## config.mk

```make
export PLATFORM = asap7
export DESIGN_NAME = i2c_slave_target_fsm_flat
export DESIGN_NICKNAME = d
export VERILOG_FILES = /design/src/rtl/i2c_slave_target_fsm_if.sv /design/src/rtl/i2c_slave_target_fsm.sv /design/src/flat_wrapper.sv
export SDC_FILE = /design/constraint.sdc
export NUM_CORES = 1
export LEC_CHECK = 0
export BUFFER_PORTS_ARGS = -buffer_cell BUFx4_ASAP7_75t_R
export CORE_MARGIN = 1.2
export CORE_UTILIZATION = 30
export CORNER = WC
export DETAILED_ROUTE_END_ITERATION = 8
export HOLD_SLACK_MARGIN = 10.0
export PLACE_DENSITY_LB_ADDON = 0.15
export RECOVER_POWER = 100
export SYNTH_ARGS = -nofsm -noshare
export SYNTH_HDL_FRONTEND = slang
export SYNTH_SLANG_ARGS = --single-unit
```

## constraint.sdc

```tcl
# times in ps, capacitances in fF
create_clock -name pclk -period 560 [get_ports pclk]
set_clock_uncertainty 10 [all_clocks]
set_input_delay 112 -clock pclk [delete_from_list [all_inputs] [get_ports pclk]]
set_output_delay 112 -clock pclk [all_outputs]
set_load 0.5 [all_outputs]
```

## src/rtl/i2c_slave_target_fsm_if.sv

```systemverilog
// ----------------------------------------------------------------------------
// i2c_slave_target_fsm_if
// Bundles the I2C pin-level lines and the register-bank strobe port of one
// i2c_slave_target_fsm instance.
//   scl_i, sda_i    : bus levels seen by the target (SDA already wired-AND)
//   sda_oe          : 1 = target pulls SDA low, 0 = released
//   reg_wr_valid    : one-clock write strobe to the register bank
//   reg_addr        : current register pointer
//   reg_wr_data     : write data, valid with reg_wr_valid
//   reg_rd_data     : read data for reg_addr, supplied by the register bank
//   busy            : START seen and no STOP yet
//   stop_det        : one-clock pulse on STOP
// Modports: slave = the target FSM, master = bus/register-bank side.
// ----------------------------------------------------------------------------
interface i2c_slave_target_fsm_if #(
    parameter int REG_DEPTH = 4
);
    localparam int AW = (REG_DEPTH > 1) ? $clog2(REG_DEPTH) : 1;

    logic          scl_i;
    logic          sda_i;
    logic          sda_oe;
    logic          reg_wr_valid;
    logic [AW-1:0] reg_addr;
    logic [7:0]    reg_wr_data;
    logic [7:0]    reg_rd_data;
    logic          busy;
    logic          stop_det;

    modport slave (
        input  scl_i,
        input  sda_i,
        input  reg_rd_data,
        output sda_oe,
        output reg_wr_valid,
        output reg_addr,
        output reg_wr_data,
        output busy,
        output stop_det
    );

    modport master (
        output scl_i,
        output sda_i,
        output reg_rd_data,
        input  sda_oe,
        input  reg_wr_valid,
        input  reg_addr,
        input  reg_wr_data,
        input  busy,
        input  stop_det
    );
endinterface

```

## src/rtl/i2c_slave_target_fsm.sv

```systemverilog
// ----------------------------------------------------------------------------
// i2c_slave_target_fsm
// Pin-level I2C target with 7-bit addressing and a single register-address
// byte. Decodes START / address / R-W / register address / data from the
// SCL/SDA levels, drives ACK and read data open-drain on SDA, and feeds a
// user register bank through a write strobe plus a register pointer.
//
// Ports:
//   pclk    : system clock, at least 8x the SCL rate
//   areset  : asynchronous active-low reset
//   bus     : i2c_slave_target_fsm_if.slave (SCL/SDA, sda_oe, register port,
//             busy, stop_det)
//
// Optional build macro:
//   I2C_GLITCH_FILTER_EN : when defined, each synchronized line only changes
//   after FILTER_LEN consecutive identical samples, so shorter pulses are
//   rejected (adds FILTER_LEN clocks of latency). When undefined the
//   synchronized levels are used directly and FILTER_LEN has no effect.
// ----------------------------------------------------------------------------
module i2c_slave_target_fsm #(
    parameter logic [6:0] SLAVE_ADDRESS = 7'h68,
    parameter int         REG_DEPTH     = 4,
    parameter int         DATA_WIDTH    = 8,
    parameter int         FILTER_LEN    = 3
) (
    input  logic                   pclk,
    input  logic                   areset,
    i2c_slave_target_fsm_if.slave  bus
);

    localparam int         AW        = (REG_DEPTH > 1) ? $clog2(REG_DEPTH) : 1;
    localparam logic [3:0] BYTE_BITS = 4'(DATA_WIDTH);

    typedef enum logic [3:0] {
        IDLE      = 4'd0,
        ADDR      = 4'd1,
        ADDR_ACK  = 4'd2,
        REG       = 4'd3,
        REG_ACK   = 4'd4,
        WDATA     = 4'd5,
        WDATA_ACK = 4'd6,
        RDATA     = 4'd7,
        RACK      = 4'd8,
        WAIT_STOP = 4'd9
    } state_t;

    // Register pointer increment with wrap at the last implemented register.
    function automatic logic [AW-1:0] next_addr(input logic [AW-1:0] a);
        logic [AW-1:0] n;
        if (a == AW'(REG_DEPTH - 1)) begin
            n = '0;
        end else begin
            n = a + AW'(1);
        end
        return n;
    endfunction

    // ------------------------------------------------------------------
    // Input path: 2-flop synchronizers, optional filter, history flops
    // ------------------------------------------------------------------
    logic scl_s1_r, scl_s2_r, sda_s1_r, sda_s2_r;
    logic scl_f_s, sda_f_s;
    logic scl_h_r, sda_h_r;

    // Synchronize the asynchronous bus levels and keep one sample of history.
    always_ff @(posedge pclk or negedge areset) begin
        if (!areset) begin
            scl_s1_r <= 1'b1;
            scl_s2_r <= 1'b1;
            sda_s1_r <= 1'b1;
            sda_s2_r <= 1'b1;
            scl_h_r  <= 1'b1;
            sda_h_r  <= 1'b1;
        end else begin
            scl_s1_r <= bus.scl_i;
            scl_s2_r <= scl_s1_r;
            sda_s1_r <= bus.sda_i;
            sda_s2_r <= sda_s1_r;
            scl_h_r  <= scl_f_s;
            sda_h_r  <= sda_f_s;
        end
    end

`ifdef I2C_GLITCH_FILTER_EN
    localparam int FCW = (FILTER_LEN > 1) ? $clog2(FILTER_LEN + 1) : 1;

    logic           scl_flt_r, sda_flt_r;
    logic [FCW-1:0] scl_cnt_r, sda_cnt_r;

    // A line follows the synchronized level only after FILTER_LEN equal samples.
    always_ff @(posedge pclk or negedge areset) begin
        if (!areset) begin
            scl_flt_r <= 1'b1;
            sda_flt_r <= 1'b1;
            scl_cnt_r <= '0;
            sda_cnt_r <= '0;
        end else begin
            if (scl_s2_r == scl_flt_r) begin
                scl_cnt_r <= '0;
            end else if (scl_cnt_r == FCW'(FILTER_LEN - 1)) begin
                scl_flt_r <= scl_s2_r;
                scl_cnt_r <= '0;
            end else begin
                scl_cnt_r <= scl_cnt_r + FCW'(1);
            end

            if (sda_s2_r == sda_flt_r) begin
                sda_cnt_r <= '0;
            end else if (sda_cnt_r == FCW'(FILTER_LEN - 1)) begin
                sda_flt_r <= sda_s2_r;
                sda_cnt_r <= '0;
            end else begin
                sda_cnt_r <= sda_cnt_r + FCW'(1);
            end
        end
    end

    assign scl_f_s = scl_flt_r;
    assign sda_f_s = sda_flt_r;
`else
    logic unused_filter_cfg_s;

    assign scl_f_s             = scl_s2_r;
    assign sda_f_s             = sda_s2_r;
    assign unused_filter_cfg_s = (FILTER_LEN > 0);
`endif

    // ------------------------------------------------------------------
    // Bus event decode
    // ------------------------------------------------------------------
    logic scl_rise_s, scl_fall_s, start_s, stop_s;

    assign scl_rise_s = scl_f_s & ~scl_h_r;
    assign scl_fall_s = ~scl_f_s & scl_h_r;
    // SDA edges count only with SCL stable high on both samples, so an SDA
    // edge coinciding with an SCL edge is never taken as START/STOP.
    assign start_s    = scl_f_s & scl_h_r & sda_h_r & ~sda_f_s;
    assign stop_s     = scl_f_s & scl_h_r & ~sda_h_r & sda_f_s;

    // ------------------------------------------------------------------
    // Protocol FSM with registered outputs
    // ------------------------------------------------------------------
    state_t        state_r;
    logic [3:0]    bit_cnt_r;
    logic [7:0]    rx_r;
    logic [7:0]    tx_r;
    logic          rw_r;
    logic          sda_oe_r;
    logic          wr_valid_r;
    logic [AW-1:0] reg_addr_r;
    logic [7:0]    wr_data_r;
    logic          busy_r;
    logic          stop_det_r;
    logic          rx_phase_s;

    assign rx_phase_s = (state_r == ADDR) || (state_r == REG) || (state_r == WDATA);

    // Protocol sequencing, SDA drive and register-port strobes.
    always_ff @(posedge pclk or negedge areset) begin
        if (!areset) begin
            state_r    <= IDLE;
            bit_cnt_r  <= 4'd0;
            rx_r       <= 8'h00;
            tx_r       <= 8'h00;
            rw_r       <= 1'b0;
            sda_oe_r   <= 1'b0;
            wr_valid_r <= 1'b0;
            reg_addr_r <= '0;
            wr_data_r  <= 8'h00;
            busy_r     <= 1'b0;
            stop_det_r <= 1'b0;
        end else begin
            wr_valid_r <= 1'b0;
            stop_det_r <= 1'b0;

            if (stop_s) begin
                state_r    <= IDLE;
                sda_oe_r   <= 1'b0;
                stop_det_r <= 1'b1;
                busy_r     <= 1'b0;
                bit_cnt_r  <= 4'd0;
            end else if (start_s) begin
                state_r   <= ADDR;
                bit_cnt_r <= 4'd0;
                sda_oe_r  <= 1'b0;
                busy_r    <= 1'b1;
            end else begin
                // Receive shift is shared by all master-to-target byte phases.
                if (rx_phase_s && scl_rise_s && (bit_cnt_r < BYTE_BITS)) begin
                    rx_r      <= {rx_r[6:0], sda_f_s};
                    bit_cnt_r <= bit_cnt_r + 4'd1;
                end

                case (state_r)
                    IDLE: begin
                        sda_oe_r <= 1'b0;
                    end

                    ADDR: begin
                        if (scl_fall_s && (bit_cnt_r == BYTE_BITS)) begin
                            if (rx_r[7:1] == SLAVE_ADDRESS) begin
                                state_r  <= ADDR_ACK;
                                sda_oe_r <= 1'b1;
                                rw_r     <= rx_r[0];
                            end else begin
                                state_r  <= WAIT_STOP;
                            end
                        end
                    end

                    ADDR_ACK: begin
                        if (scl_fall_s) begin
                            if (rw_r) begin
                                // The fall ending the ACK also launches the first read bit.
                                state_r   <= RDATA;
                                sda_oe_r  <= ~bus.reg_rd_data[7];
                                tx_r      <= {bus.reg_rd_data[6:0], 1'b0};
                                bit_cnt_r <= 4'd1;
                            end else begin
                                state_r   <= REG;
                                sda_oe_r  <= 1'b0;
                                bit_cnt_r <= 4'd0;
                            end
                        end
                    end

                    REG: begin
                        if (scl_fall_s && (bit_cnt_r == BYTE_BITS)) begin
                            if ({24'd0, rx_r} < 32'(REG_DEPTH)) begin
                                reg_addr_r <= rx_r[AW-1:0];
                                sda_oe_r   <= 1'b1;
                                state_r    <= REG_ACK;
                            end else begin
                                state_r    <= WAIT_STOP;
                            end
                        end
                    end

                    REG_ACK: begin
                        if (scl_fall_s) begin
                            sda_oe_r  <= 1'b0;
                            state_r   <= WDATA;
                            bit_cnt_r <= 4'd0;
                        end
                    end

                    WDATA: begin
                        if (scl_fall_s && (bit_cnt_r == BYTE_BITS)) begin
                            wr_data_r  <= rx_r;
                            wr_valid_r <= 1'b1;
                            sda_oe_r   <= 1'b1;
                            state_r    <= WDATA_ACK;
                        end
                    end

                    WDATA_ACK: begin
                        if (scl_fall_s) begin
                            sda_oe_r   <= 1'b0;
                            reg_addr_r <= next_addr(reg_addr_r);
                            state_r    <= WDATA;
                            bit_cnt_r  <= 4'd0;
                        end
                    end

                    RDATA: begin
                        if (scl_fall_s) begin
                            if (bit_cnt_r == 4'd0) begin
                                // First bit of a follow-on byte after a master ACK.
                                sda_oe_r  <= ~bus.reg_rd_data[7];
                                tx_r      <= {bus.reg_rd_data[6:0], 1'b0};
                                bit_cnt_r <= 4'd1;
                            end else if (bit_cnt_r < BYTE_BITS) begin
                                sda_oe_r  <= ~tx_r[7];
                                tx_r      <= {tx_r[6:0], 1'b0};
                                bit_cnt_r <= bit_cnt_r + 4'd1;
                            end else begin
                                sda_oe_r  <= 1'b0;
                                state_r   <= RACK;
                                bit_cnt_r <= 4'd0;
                            end
                        end
                    end

                    RACK: begin
                        if (scl_rise_s) begin
                            if (!sda_f_s) begin
                                reg_addr_r <= next_addr(reg_addr_r);
                                state_r    <= RDATA;
                                bit_cnt_r  <= 4'd0;
                            end else begin
                                state_r    <= WAIT_STOP;
                            end
                        end
                    end

                    WAIT_STOP: begin
                        sda_oe_r <= 1'b0;
                    end

                    default: begin
                        state_r  <= IDLE;
                        sda_oe_r <= 1'b0;
                    end
                endcase
            end
        end
    end

    assign bus.sda_oe       = sda_oe_r;
    assign bus.reg_wr_valid = wr_valid_r;
    assign bus.reg_addr     = reg_addr_r;
    assign bus.reg_wr_data  = wr_data_r;
    assign bus.busy         = busy_r;
    assign bus.stop_det     = stop_det_r;

endmodule
```

## src/flat_wrapper.sv

```systemverilog
// flat-port wrapper written by rule: the top's interface ports become plain ports
module i2c_slave_target_fsm_flat 
#(
    parameter logic [6:0] SLAVE_ADDRESS = 7'h68,
    parameter int         REG_DEPTH     = 4,
    parameter int         DATA_WIDTH    = 8,
    parameter int         FILTER_LEN    = 3
)
  (pclk, areset, bus_scl_i, bus_sda_i, bus_reg_rd_data, bus_sda_oe, bus_reg_wr_valid, bus_reg_addr, bus_reg_wr_data, bus_busy, bus_stop_det);
  i2c_slave_target_fsm_if #(.REG_DEPTH(REG_DEPTH)) bus_i ();
  input  logic pclk;
  input  logic areset;
  input wire logic [$bits(bus_i.scl_i)-1:0] bus_scl_i;
  input wire logic [$bits(bus_i.sda_i)-1:0] bus_sda_i;
  input wire logic [$bits(bus_i.reg_rd_data)-1:0] bus_reg_rd_data;
  output wire logic [$bits(bus_i.sda_oe)-1:0] bus_sda_oe;
  output wire logic [$bits(bus_i.reg_wr_valid)-1:0] bus_reg_wr_valid;
  output wire logic [$bits(bus_i.reg_addr)-1:0] bus_reg_addr;
  output wire logic [$bits(bus_i.reg_wr_data)-1:0] bus_reg_wr_data;
  output wire logic [$bits(bus_i.busy)-1:0] bus_busy;
  output wire logic [$bits(bus_i.stop_det)-1:0] bus_stop_det;
  assign bus_i.scl_i = bus_scl_i;
  assign bus_i.sda_i = bus_sda_i;
  assign bus_i.reg_rd_data = bus_reg_rd_data;
  assign bus_sda_oe = bus_i.sda_oe;
  assign bus_reg_wr_valid = bus_i.reg_wr_valid;
  assign bus_reg_addr = bus_i.reg_addr;
  assign bus_reg_wr_data = bus_i.reg_wr_data;
  assign bus_busy = bus_i.busy;
  assign bus_stop_det = bus_i.stop_det;
  i2c_slave_target_fsm #(.SLAVE_ADDRESS(SLAVE_ADDRESS), .REG_DEPTH(REG_DEPTH), .DATA_WIDTH(DATA_WIDTH), .FILTER_LEN(FILTER_LEN)) u_core (.pclk(pclk), .areset(areset), .bus(bus_i));
endmodule
```

* Word level (Yosys, flattened, before mapping)
Cells that the tools add are included.
Word-level totals: word-level logic and storage cells 151, register bits after elaboration 45, input bits 12, output and inout port bits 14
Operators by class: add/sub/neg operators 2, reductions and logical operators 19, muxes and demuxes 62, magnitude comparators 2, eq/ne operators 34, bitwise operators 15
Operators with widths (count):
- 4-bit two-way mux | 24
- 8-bit two-way mux | 5
- 4-bit case mux with 8 select lines | 1
- 4-bit by 2-bit inequality test with 1-bit output, second input constant | 7
- 1-bit two-way mux | 21
- 4-bit by 3-bit equality test with 1-bit output, second input constant | 4
- 4-bit by 1-bit inequality test with 1-bit output, second input constant | 4
- 4-bit case mux with 4 select lines | 1
- 8-bit case mux with 2 select lines | 1
- 4-bit equality test, second input constant | 3
- 2-bit two-way mux | 6
- 2-bit by 1-bit inequality test with 1-bit output, second input constant | 5
- 10-bit AND reduction | 1
- 3-bit by 1-bit inequality test with 1-bit output, second input constant | 3
- 9-bit AND reduction | 1
- 4-bit by 2-bit equality test with 1-bit output, second input constant | 2
- 4-bit zero test | 2
- 8-bit by 3-bit less-than comparator with 1-bit output, second input constant | 1
- 1-bit inverter | 8
- 8-bit AND reduction | 1
- 1-bit bitwise AND | 7
- 7-bit equality test, second input constant | 1
- 1-bit case mux with 7 select lines | 1
- 7-bit AND reduction | 1
- other kinds (16) | 23

* Depth between registers and ports, before layout
Gate-level depths: netlist of the first run.
depth after elaboration 11, mapped depth 7, mapped depth without buffers 5

* Worst setup path after synthesis of the first run
No wires, ideal clock.
path kind flip-flop to flip-flop, start point register u_core.scl_s2_r (netlist: u_core.scl_f_s), end point register u_core.sda_oe_r (netlist: u_core.bus.sda_oe), buffers on the path 2, arrival time 436.7 ps, cell stages (with the launch flop) 8, required time 539.4 ps, library setup time 10.6 ps, slack 102.7 ps, period minus slack after synthesis 457.3 ps, path through DFFASRHQNx1 -> BUFx12f -> INVx8 -> OR5x1 -> AO32x1 -> OR4x1 -> OA211x2 -> BUFx6f
On the way: word-level cells in the longest chain between the ends 5, elaborated cells between the ends (all ways) 20, those cells by class 9 x eq/ne; 2 x mux; 7 x bitwise; 2 x reduce/logical
Ends and longest elaborated chain:
- from (decl) | RTL line i2c_slave_target_fsm.sv:61 | logic scl_s1_r, scl_s2_r, sda_s1_r, sda_s2_r;
- from (signal assigned) | RTL line i2c_slave_target_fsm.sv:76 | scl_s2_r <= scl_s1_r;
- 1-bit bitwise AND / 1-bit inverter (equally long branches) | RTL line i2c_slave_target_fsm.sv:137, i2c_slave_target_fsm.sv:138, i2c_slave_target_fsm.sv:134
- 1-bit bitwise AND (on tied branches) | RTL line i2c_slave_target_fsm.sv:138, i2c_slave_target_fsm.sv:134, i2c_slave_target_fsm.sv:137
- 1-bit bitwise AND, or another cell as far along | RTL line i2c_slave_target_fsm.sv:138 | assign stop_s = scl_f_s & scl_h_r & ~sda_h_r & sda_f_s;
- 4-bit by 2-bit inequality test with 1-bit output (no source line), or another cell as far along
- 9-bit AND reduction (no source line) / 1-bit two-way mux (equally long branches)
- to (signal assigned) | RTL line i2c_slave_target_fsm.sv:216 | sda_oe_r <= ~bus.reg_rd_data[7];
- to (signal assigned) | RTL line i2c_slave_target_fsm.sv:269 | sda_oe_r <= ~bus.reg_rd_data[7];
- to (signal assigned) | RTL line i2c_slave_target_fsm.sv:273 | sda_oe_r <= ~tx_r[7];
- to (decl) | RTL line i2c_slave_target_fsm.sv:148 | logic sda_oe_r;
Several ways; a longest one is shown, not always the timed one. A chain may end at the register's enable or synchronous reset.

* Worst setup path after layout of the first run
start point register u_core.scl_s2_r (netlist: u_core.scl_f_s), end point register u_core.wr_data_r[5] (netlist: u_core.bus.reg_wr_data[5])
On the way: word-level cells in the longest chain between the ends 5, elaborated cells between the ends (all ways) 11, those cells by class 9 x bitwise; 2 x reduce/logical
Ends and longest elaborated chain:
- 1-bit bitwise AND | RTL line i2c_slave_target_fsm.sv:137, i2c_slave_target_fsm.sv:138
- 1-bit bitwise AND (on tied branches) (2 in a row) | RTL line i2c_slave_target_fsm.sv:137, i2c_slave_target_fsm.sv:138
- 1-bit inverter (no source line)
- 4-bit AND reduction (no source line) *
- to (signal assigned) | RTL line i2c_slave_target_fsm.sv:249 | wr_data_r <= rx_r;
- to (decl) | RTL line i2c_slave_target_fsm.sv:151 | logic [7:0] wr_data_r;
Every way passes the cells marked *; elsewhere a longest branch is shown, timed or not.

==> results.py, run 1 <==
metrics = {
    "run_status": {
        "status": "finished, final reports clean",
    },
    "sta": {
        "rsz0062_at_grt": "false",
        "hold_viol": 0,
        "setup-tns-final_ps": 0,
        "slew_headroom_pct": 0.758,
        "fmax_ghz": 2.05,
        "tightestPinTransition_ps": 318,
        "finalMaxSlewViolations": 0,
        "setup_viol": 0,
        "final.min_clock_period_ps": 488,
        "setup_ws_ps": 71.6,
        "post-route-period-util_pct": 87.2,
    },
    "yosys": {
        "synth_commonest_cells": "DFFASRHQNx1 (44), INVx1 (32), NAND2x1 (23), OA21x2 (23), OA211x2 (18)",
        "async_flop_share_pct": 100,
        "ys_seq_elements": 44,
        "synth_cell_types": 33,
        "synth-main-ff-cell": "DFFASRHQNx1",
        "synthesis.area_um2": 37.7,
        "avgSynthCellArea_um2": 0.141,
        "syn_inst": 268,
        "yosys_warnings": 1,
        "yosys.area.top_type": "DFFASRHQNx1",
        "seq_area_frac_synth_pct": 44.3,
        "synth_most_common_cell": "DFFASRHQNx1",
        "synth_area_leaders": "DFFASRHQNx1 (44%), OA21x2 (6.2%), OA211x2 (5.6%), NAND2x1 (5.3%), AOI21x1 (4.0%)",
        "synthDominantCellAreaShare_pct": 44.3,
    },
    "global_routing": {
        "gr-total-overflow": 0,
        "grt_pass1_wl_um": 1240,
        "track_usage_pct": 5.33,
        "grt_pass1_vias": 2479,
        "grt_max_degree": 45,
    },
    "worst_setup_path": {
        "max_stage_delay_ps": 156,
        "worstPathMaxFanout": 14,
        "arrival_ps": 536,
        "cp_cell_sequence": "INVx8, OR5x1, NOR2x1, OA21x2",
        "path_class": "register to register",
        "r2r_start": "u_core.scl_f_s$_DFF_PN1_",
        "rrSetupSlack_ps": 72,
        "crit_path_start_kind": "register",
        "cp_slowest_cell": "DFFASRHQNx1",
        "startpoint": "u_core.scl_f_s$_DFF_PN1_",
        "cp.required_ps": 608,
        "cp-end-kind": "register",
    },
    "finish": {
        "antenna_cells": 0,
        "final_util_pct": 36.9,
        "fillCellCount": 607,
        "syn_to_final_growth_pct": 17.8,
        "fin_nets": 343,
        "drive_gt1_share_pct": 29.8,
        "instances_no_fill": 412,
    },
    "route": {
        "avgViaCountPerCell": 6.65,
        "dr.pass1.iters": 3,
        "ant_nets": 0,
        "drt_drc_violations_left": 0,
        "vias": 2738,
        "drt_iter0_markers": 81,
        "wl_per_cell_um": 1.88,
        "routed_wl_um": 776,
    },
    "cts": {
        "path_clk_slew_ps": 40,
        "numCtsBuffers": 5,
        "clk_latency_ps": 84,
        "cts_setup_buffers": 0,
        "clock_sinks": 44,
        "cts-root-buf": "BUFx4",
        "cts.repair.resized": 0,
        "cts_hold_buf": 0,
        "cts_tree": "built",
        "htreeDepth": 2,
        "clockBufferDepth": 2,
    },
    "placed_design": {
        "place.gp.congestion": 0.560,
        "portBuffers": 25,
        "dp_cells": 404,
        "pre_cts_ws_ps": 74.7,
        "dpl.hpwl_um": 567,
    },
    "die": {
        "num_io_pins": 26,
        "die_area_um2": 185,
        "start_util_pct": 31.4,
        "chipHeight_um": 13.6,
        "fp-row-count": 40,
        "core_area_um2": 120,
        "dieWidth_um": 13.6,
    },
    "min_path": {
        "hold_path_class": "primary input to register",
        "min-delay-start": "bus_sda_i",
    },
    "pwr": {
        "totalPowerFinal_uw": 313,
        "ir_drop_uv": 3790,
        "p_leak_uw": 0.446,
        "power_density_mw_per_mm2": 7050,
    },
    "flow_run": {
        "max-cap-violations": 0,
    },
}
==> report_power, final <==
part / internal [µW] / total [µW] / switching, µW
clock network: 29.0 / 52.9 / 23.9
logic: 73.7 / 148 / 73.6
registers: 90.1 / 112 / 22.2
total: 193 / 313 / 120
==> logic make-up after synthesis <==
logic type | count (synthesis) | share of synthesized area (%)
AND/OR/NAND/NOR | 90 | 22.8
other | 1 | 0.116
buffers and inverters | 52 | 8.48
AO/OA/AOI/OAI | 79 | 23.6
adder cells (fa/ha/maj) | 1 | 0.348
XOR/XNOR | 1 | 0.426
flip-flops | 44 | 44.3
==> registers in the layout (all words and copies together), names as in the netlist <==
signal,count
u_core.tx_r,7
u_core.bit_cnt_r,4
u_core.bus.stop_det,1
u_core.rw_r,1
u_core.scl_h_r,1
u_core.bus.reg_wr_valid,1
u_core.scl_f_s,1
u_core.sda_s1_r,1
u_core.bus.reg_wr_data,8
u_core.state_r,4
u_core.rx_r,8
u_core.sda_h_r,1
u_core.bus.reg_addr,2
u_core.scl_s1_r,1
u_core.bus.sda_oe,1
u_core.sda_f_s,1
u_core.bus.busy,1
==> cell usage in the layout (no fill, tap or decap), types with 2 or more instances in the layout <==
master       count
AOI21x1         13
NOR2x1           5
OAI21x1          4
BUFx10           2
AND4x2           2
INVx1           32
BUFx2            8
TIEHIx1         44
NOR3x1           3
AND4x1           7
OR5x1            4
AO21x1          11
AND5x1           3
NAND2x1         23
AOI22x1          3
OR2x2            2
AO32x1           2
AND3x1          13
BUFx4           29
OR4x1            4
OA211x2         18
AO221x1          2
OR3x1           12
AND2x2          11
OA21x2          23
DFFASRHQNx1     44
==> final timing paths <==
| path | endpoint | cells after the start |
|---|---|---|
| min | u_core.sda_s1_r$_DFF_PN1_ | 1 |
| max | u_core.bus.reg_wr_data[5]$_DFFE_PN0P_ | 4 |
| min in group asynchronous | u_core.bus.reg_wr_data[3]$_DFFE_PN0P_ | 1 |
| min reg2reg | u_core.scl_f_s$_DFF_PN1_ | 1 |
| max in group asynchronous | u_core.scl_s1_r$_DFF_PN1_ | 1 |
| max reg2reg | u_core.bus.reg_wr_data[5]$_DFFE_PN0P_ | 4 |
==> per-stage QoR <==
step           area [µm²]  hold WS (ps)
6_report             44.4          26.6
5_1_grt              44.4          20.4
4_1_cts              44.4          23.3
3_5_place_dp         43.3          58.6
3_3_place_gp         43.3          57.6
2_1_floorplan        39.6          57.2
==> worst max-delay path: cells and delay by family (launching register included) <==
| kind | cells | cell delay (ps) |
|---|---|---|
| AOI/OAI and AO/OA | 1 | 62 |
| DFF | 1 | 156 |
| buffers and inverters | 1 | 29 |
| and+or+nand+nor | 2 | 201 |
==> layout make-up <==
class	instances	area [µm²]	share of cell area, %
flip-flops and latches	44	16.7	37.6
clock buffers	8	1.09	2.46
inverters	33	1.55	3.48
multi-input cells	171	17.8	40.0
well taps	80	2.33	5.26
repair buffers	32	3.03	6.84
tie cells	44	1.92	4.34
==> per-layer routing <==
metal / wire length [µm] / vias to the layer above / track usage [%] / part of all wire [%]
M7: 0 / - / 0 / 0
M4: 52 / 28 / 1.51 / 6.7
M1: - / 1021 / - / -
M3: 352 / 136 / 9.62 / 45
M6: 0 / 0 / 0 / 0
M5: 31 / 0 / 1.88 / 4.0
M2: 339 / 1553 / 13.2 / 44
(Power assumes the default switching activity.)
==> run 2, diff against run 1 <==
Settings changed: MAX_ROUTING_LAYER set to M5, REMOVE_ABC_BUFFERS set to 1.
==> results.py, run 2 (synthesis results as in run 1) <==
metrics = {
    "run_status": {
        "status": "finished, final reports clean",
    },
    "die": {
        "fp-row-count": 40,
        "core_area_um2": 120,
        "num_io_pins": 26,
        "chipHeight_um": 13.6,
        "start_util_pct": 31.4,
        "dieWidth_um": 13.6,
        "die_area_um2": 185,
    },
    "worst_setup_path": {
        "cp-end-kind": "register",
        "cp_slowest_cell": "DFFASRHQNx1",
        "crit_path_start_kind": "register",
        "max_stage_delay_ps": 98,
        "cp.required_ps": 600,
        "arrival_ps": 519,
        "worstPathMaxFanout": 14,
        "path_class": "register to register",
        "cp_cell_sequence": "BUFx2, AND4x1, AOI221x1, OA211x2, OAI22x1",
    },
    "placed_design": {
        "portBuffers": 25,
        "dpl.hpwl_um": 560,
        "place.gp.congestion": 0.634,
        "place_area_um2": 43.4,
    },
    "route": {
        "drt_iter0_markers": 68,
        "wl_per_cell_um": 1.86,
        "m3_length_um": 356,
        "wl_m4_um": 46,
        "dr.pass1.iters": 4,
        "highest_layer": "M5",
        "m2_length_um": 340,
        "vias": 2702,
        "avgViaCountPerCell": 6.56,
        "routed_wl_um": 766,
        "drt_drc_violations_left": 0,
        "ant_nets": 0,
    },
    "global_routing": {
        "grt_max_degree": 45,
        "gr-total-overflow": 0,
        "grt_pass1_vias": 2400,
        "grt_pass1_wl_um": 1220,
        "track_usage_pct": 6.87,
    },
    "cts": {
        "cts-root-buf": "BUFx4",
        "cts_hold_buf": 0,
        "clk_latency_ps": 82,
        "cts.repair.resized": 0,
        "clock_sinks": 44,
        "clockBufferDepth": 2,
        "cts_setup_buffers": 0,
        "cts_tree": "built",
        "htreeDepth": 2,
        "numCtsBuffers": 5,
        "path_clk_slew_ps": 39,
    },
    "sta": {
        "hold_viol": 0,
        "fmax_ghz": 2.09,
        "setup_viol": 0,
        "post-route-period-util_pct": 85.5,
        "setup-tns-final_ps": 0,
        "finalMaxSlewViolations": 0,
        "slew_headroom_pct": 0.917,
        "rsz0062_at_grt": "false",
        "hold_slack_ps": 26.0,
        "tightestPinTransition_ps": 317,
        "final.min_clock_period_ps": 479,
    },
    "finish": {
        "syn_to_final_growth_pct": 17.1,
        "fin_nets": 344,
        "design_area_um2": 44.1,
        "drive_gt1_share_pct": 29.5,
        "final_cell_mix": "DFFASRHQNx1 (44), TIEHIx1 (44), INVx1 (32)",
        "antenna_cells": 0,
    },
    "min_path": {
        "hold_path_class": "primary input to register",
    },
    "pwr": {
        "p_leak_uw": 0.440,
        "power_density_mw_per_mm2": 6860,
        "totalPowerFinal_uw": 303,
        "ir_drop_uv": 2400,
    },
    "flow_run": {
        "max-cap-violations": 0,
    },
}
[run 2: worst max-delay path: cells and delay by family, from the launching register on]
family                 cells  cell delay [ps]
AO/OA/AOI/OAI              3              172
AND/OR/NAND/NOR            1               98
flip-flops                 1               98
buffers and inverters      1               67
[run 2: power breakdown]
group / internal [µW] / switching (µW)
sequential: 90.1 / 21.2
combinational: 73.3 / 74.9
clock: 19.2 / 23.5
[run 2: routing by layer]
metal  vias up  GRT usage, %
M5           0          1.58
M3         125          9.85
M6           0             -
M1        1022             -
M2        1535          13.1
M4          20          1.22
M7           -             -
[run 2: final timing paths]
path                                               startpoint                                    end  slack (ps)  cells after the start
max in group asynchronous                              areset               u_core.sda_h_r$_DFF_PN1_         328                      1
worst min-delay path                                bus_scl_i              u_core.scl_s1_r$_DFF_PN1_          26                      1
worst max-delay path            u_core.state_r[0]$_DFFE_PN0P_     u_core.bus.reg_addr[1]$_DFFE_PN0P_          81                      5
min in group asynchronous                              areset  u_core.bus.reg_wr_data[5]$_DFFE_PN0P_          83                      1
worst max register to register  u_core.state_r[0]$_DFFE_PN0P_     u_core.bus.reg_addr[1]$_DFFE_PN0P_          81                      5
worst min register to register      u_core.sda_s1_r$_DFF_PN1_               u_core.sda_f_s$_DFF_PN1_          58                      1
[run 2: per-stage QoR]
stage | utilization (%) | cells | setup WS (ps)
after floorplan | - | 292 | 68.1
after global placement | 36.1 | 405 | 101
after detailed placement | 36.1 | 405 | 94.6
after CTS | 36.8 | 412 | 86.5
after global routing | 36.7 | 412 | 73.8
final | 36.7 | 412 | 81.3
[run 2: area by class of cell]
cell class / instances / area, µm²
fillers: 607 / 76.0
tie cells: 44 / 1.92
multi-input cells: 171 / 17.7
inverters: 33 / 1.55
repair buffers: 33 / 3.11
flip-flops and latches: 44 / 16.7
clock buffers: 6 / 0.714
well taps: 80 / 2.33
clock inverters: 1 / 0.0875
==> run 3, diff against run 2 <==
Settings changed: RECOVER_POWER 100 to unset.
==> results.py, run 3 (synthesis results as in run 1) <==
metrics = {
    "finish": {
        "drive_gt1_share_pct": 29.8,
        "fin_nets": 344,
        "final_cell_mix": "DFFASRHQNx1 (44), TIEHIx1 (44), INVx1 (32)",
        "design_area_um2": 44.2,
        "syn_to_final_growth_pct": 17.3,
        "fillCellCount": 607,
        "antenna_cells": 0,
    },
    "route": {
        "vias": 2720,
        "drt_drc_violations_left": 0,
        "wl_per_cell_um": 1.86,
        "dr.pass1.iters": 3,
        "drt_iter0_markers": 76,
        "routed_wl_um": 767,
        "ant_nets": 0,
        "avgViaCountPerCell": 6.60,
    },
    "placed_design": {
        "dpl.hpwl_um": 560,
        "portBuffers": 25,
        "pre_cts_ws_ps": 94.6,
        "place_area_um2": 43.4,
        "place.gp.congestion": 0.634,
    },
    "pwr": {
        "comb_power_share_pct": 49.1,
        "p_int_uw": 183,
        "totalPowerFinal_uw": 303,
        "p_leak_uw": 0.442,
        "power_density_mw_per_mm2": 6870,
        "power.switching_uw": 120,
        "pwr-share-seq_pct": 36.7,
        "ir_drop_uv": 2420,
        "swShare_pct": 39.6,
        "clock_power_share_pct": 14.2,
    },
    "cts": {
        "htreeDepth": 2,
        "clockBufferDepth": 2,
        "cts_tree": "built",
        "path_clk_slew_ps": 39,
        "cts-root-buf": "BUFx4",
        "clk_latency_ps": 82,
        "cts.repair.resized": 0,
        "cts_setup_buffers": 0,
        "clock_sinks": 44,
        "cts_hold_buf": 0,
        "numCtsBuffers": 5,
    },
    "sta": {
        "hold_slack_ps": 26.0,
        "hold_viol": 0,
        "slew_headroom_pct": 46.3,
        "setup_ws_ps": 81.8,
        "fmax_ghz": 2.09,
        "setup-tns-final_ps": 0,
        "setup_viol": 0,
        "rsz0062_at_grt": "false",
        "finalMaxSlewViolations": 0,
        "tightestPinTransition_ps": 172,
        "post-route-period-util_pct": 85.4,
        "final.min_clock_period_ps": 478,
    },
    "worst_setup_path": {
        "cp.required_ps": 601,
        "arrival_ps": 519,
        "path_class": "register to register",
        "worstPathMaxFanout": 14,
        "cp-end-kind": "register",
        "crit_path_start_kind": "register",
    },
    "run_status": {
        "status": "finished, final reports clean",
    },
    "die": {
        "start_util_pct": 31.4,
        "dieWidth_um": 13.6,
        "die_area_um2": 185,
        "chipHeight_um": 13.6,
        "num_io_pins": 26,
        "fp-row-count": 40,
        "core_area_um2": 120,
    },
    "global_routing": {
        "gr-total-overflow": 0,
        "track_usage_pct": 6.87,
        "grt_pass1_wl_um": 1220,
        "grt_pass1_vias": 2400,
        "grt_max_degree": 45,
    },
    "flow_run": {
        "max-cap-violations": 0,
    },
    "min_path": {
        "hold_path_class": "primary input to register",
    },
}
run 3: metrics by stage:
| step | cells | util (%) |
|---|---|---|
| 2_1_floorplan | 292 | - |
| 3_3_place_gp | 405 | 36.1 |
| 3_5_place_dp | 405 | 36.1 |
| 4_1_cts | 412 | 36.8 |
| 5_1_grt | 412 | 36.8 |
| 6_report | 412 | 36.8 |
run 3: final timing paths:
kind,endpoint,slack [ps],from,cells after the start
hold / removal,u_core.scl_s1_r$_DFF_PN1_,26,bus_scl_i,1
min in group asynchronous,u_core.bus.reg_wr_data[5]$_DFFE_PN0P_,47,areset,1
hold reg to reg,u_core.sda_f_s$_DFF_PN1_,58,u_core.sda_s1_r$_DFF_PN1_,1
setup reg to reg,u_core.bus.reg_addr[1]$_DFFE_PN0P_,82,u_core.state_r[0]$_DFFE_PN0P_,5
max in group asynchronous,u_core.sda_h_r$_DFF_PN1_,408,areset,1
setup / recovery,u_core.bus.reg_addr[1]$_DFFE_PN0P_,82,u_core.state_r[0]$_DFFE_PN0P_,5
run 3: layer usage:
layer / routed length (µm) / part of all wire (%) / GRT usage [%] / vias to the layer above
M4: 47 / 6.1 / 1.22 / 20
M2: 336 / 44 / 13.1 / 1549
M5: 22 / 2.9 / 1.58 / 0
M6: 0 / 0 / - / 0
M1: - / - / - / 1022
M7: 0 / 0 / - / -
M3: 361 / 47 / 9.85 / 129
run 3: critical path, cell delays in order, from the launching register on:
cell	delay, ps
DFFASRHQNx1	98
BUFx2	66
AND4x1	98
AOI221x1	70
OA211x2	81
OAI22x1	21
run 3: area by class of cell:
cell class                 count  area, µm²  area share [%]
clock inverter                 1     0.0875           0.198
sequential                    44       16.7            37.8
tie                           44       1.92            4.36
tap                           80       2.33            5.28
inverter                      33       1.55            3.50
timing repair buffer          33       3.13            7.10
multi-input combinational    171       17.8            40.2
clock buffer                   6      0.714            1.62
run 3: power by group through the flow:
stage          sequential, µW  clock [µW]  combinational, µW
2_1_floorplan             118           0                114
3_3_place_gp              113           0                149
3_5_place_dp              113           0                148
4_1_cts                   111        44.4                149
5_1_grt                   113        46.1                157
6_report                  111        43.1                149
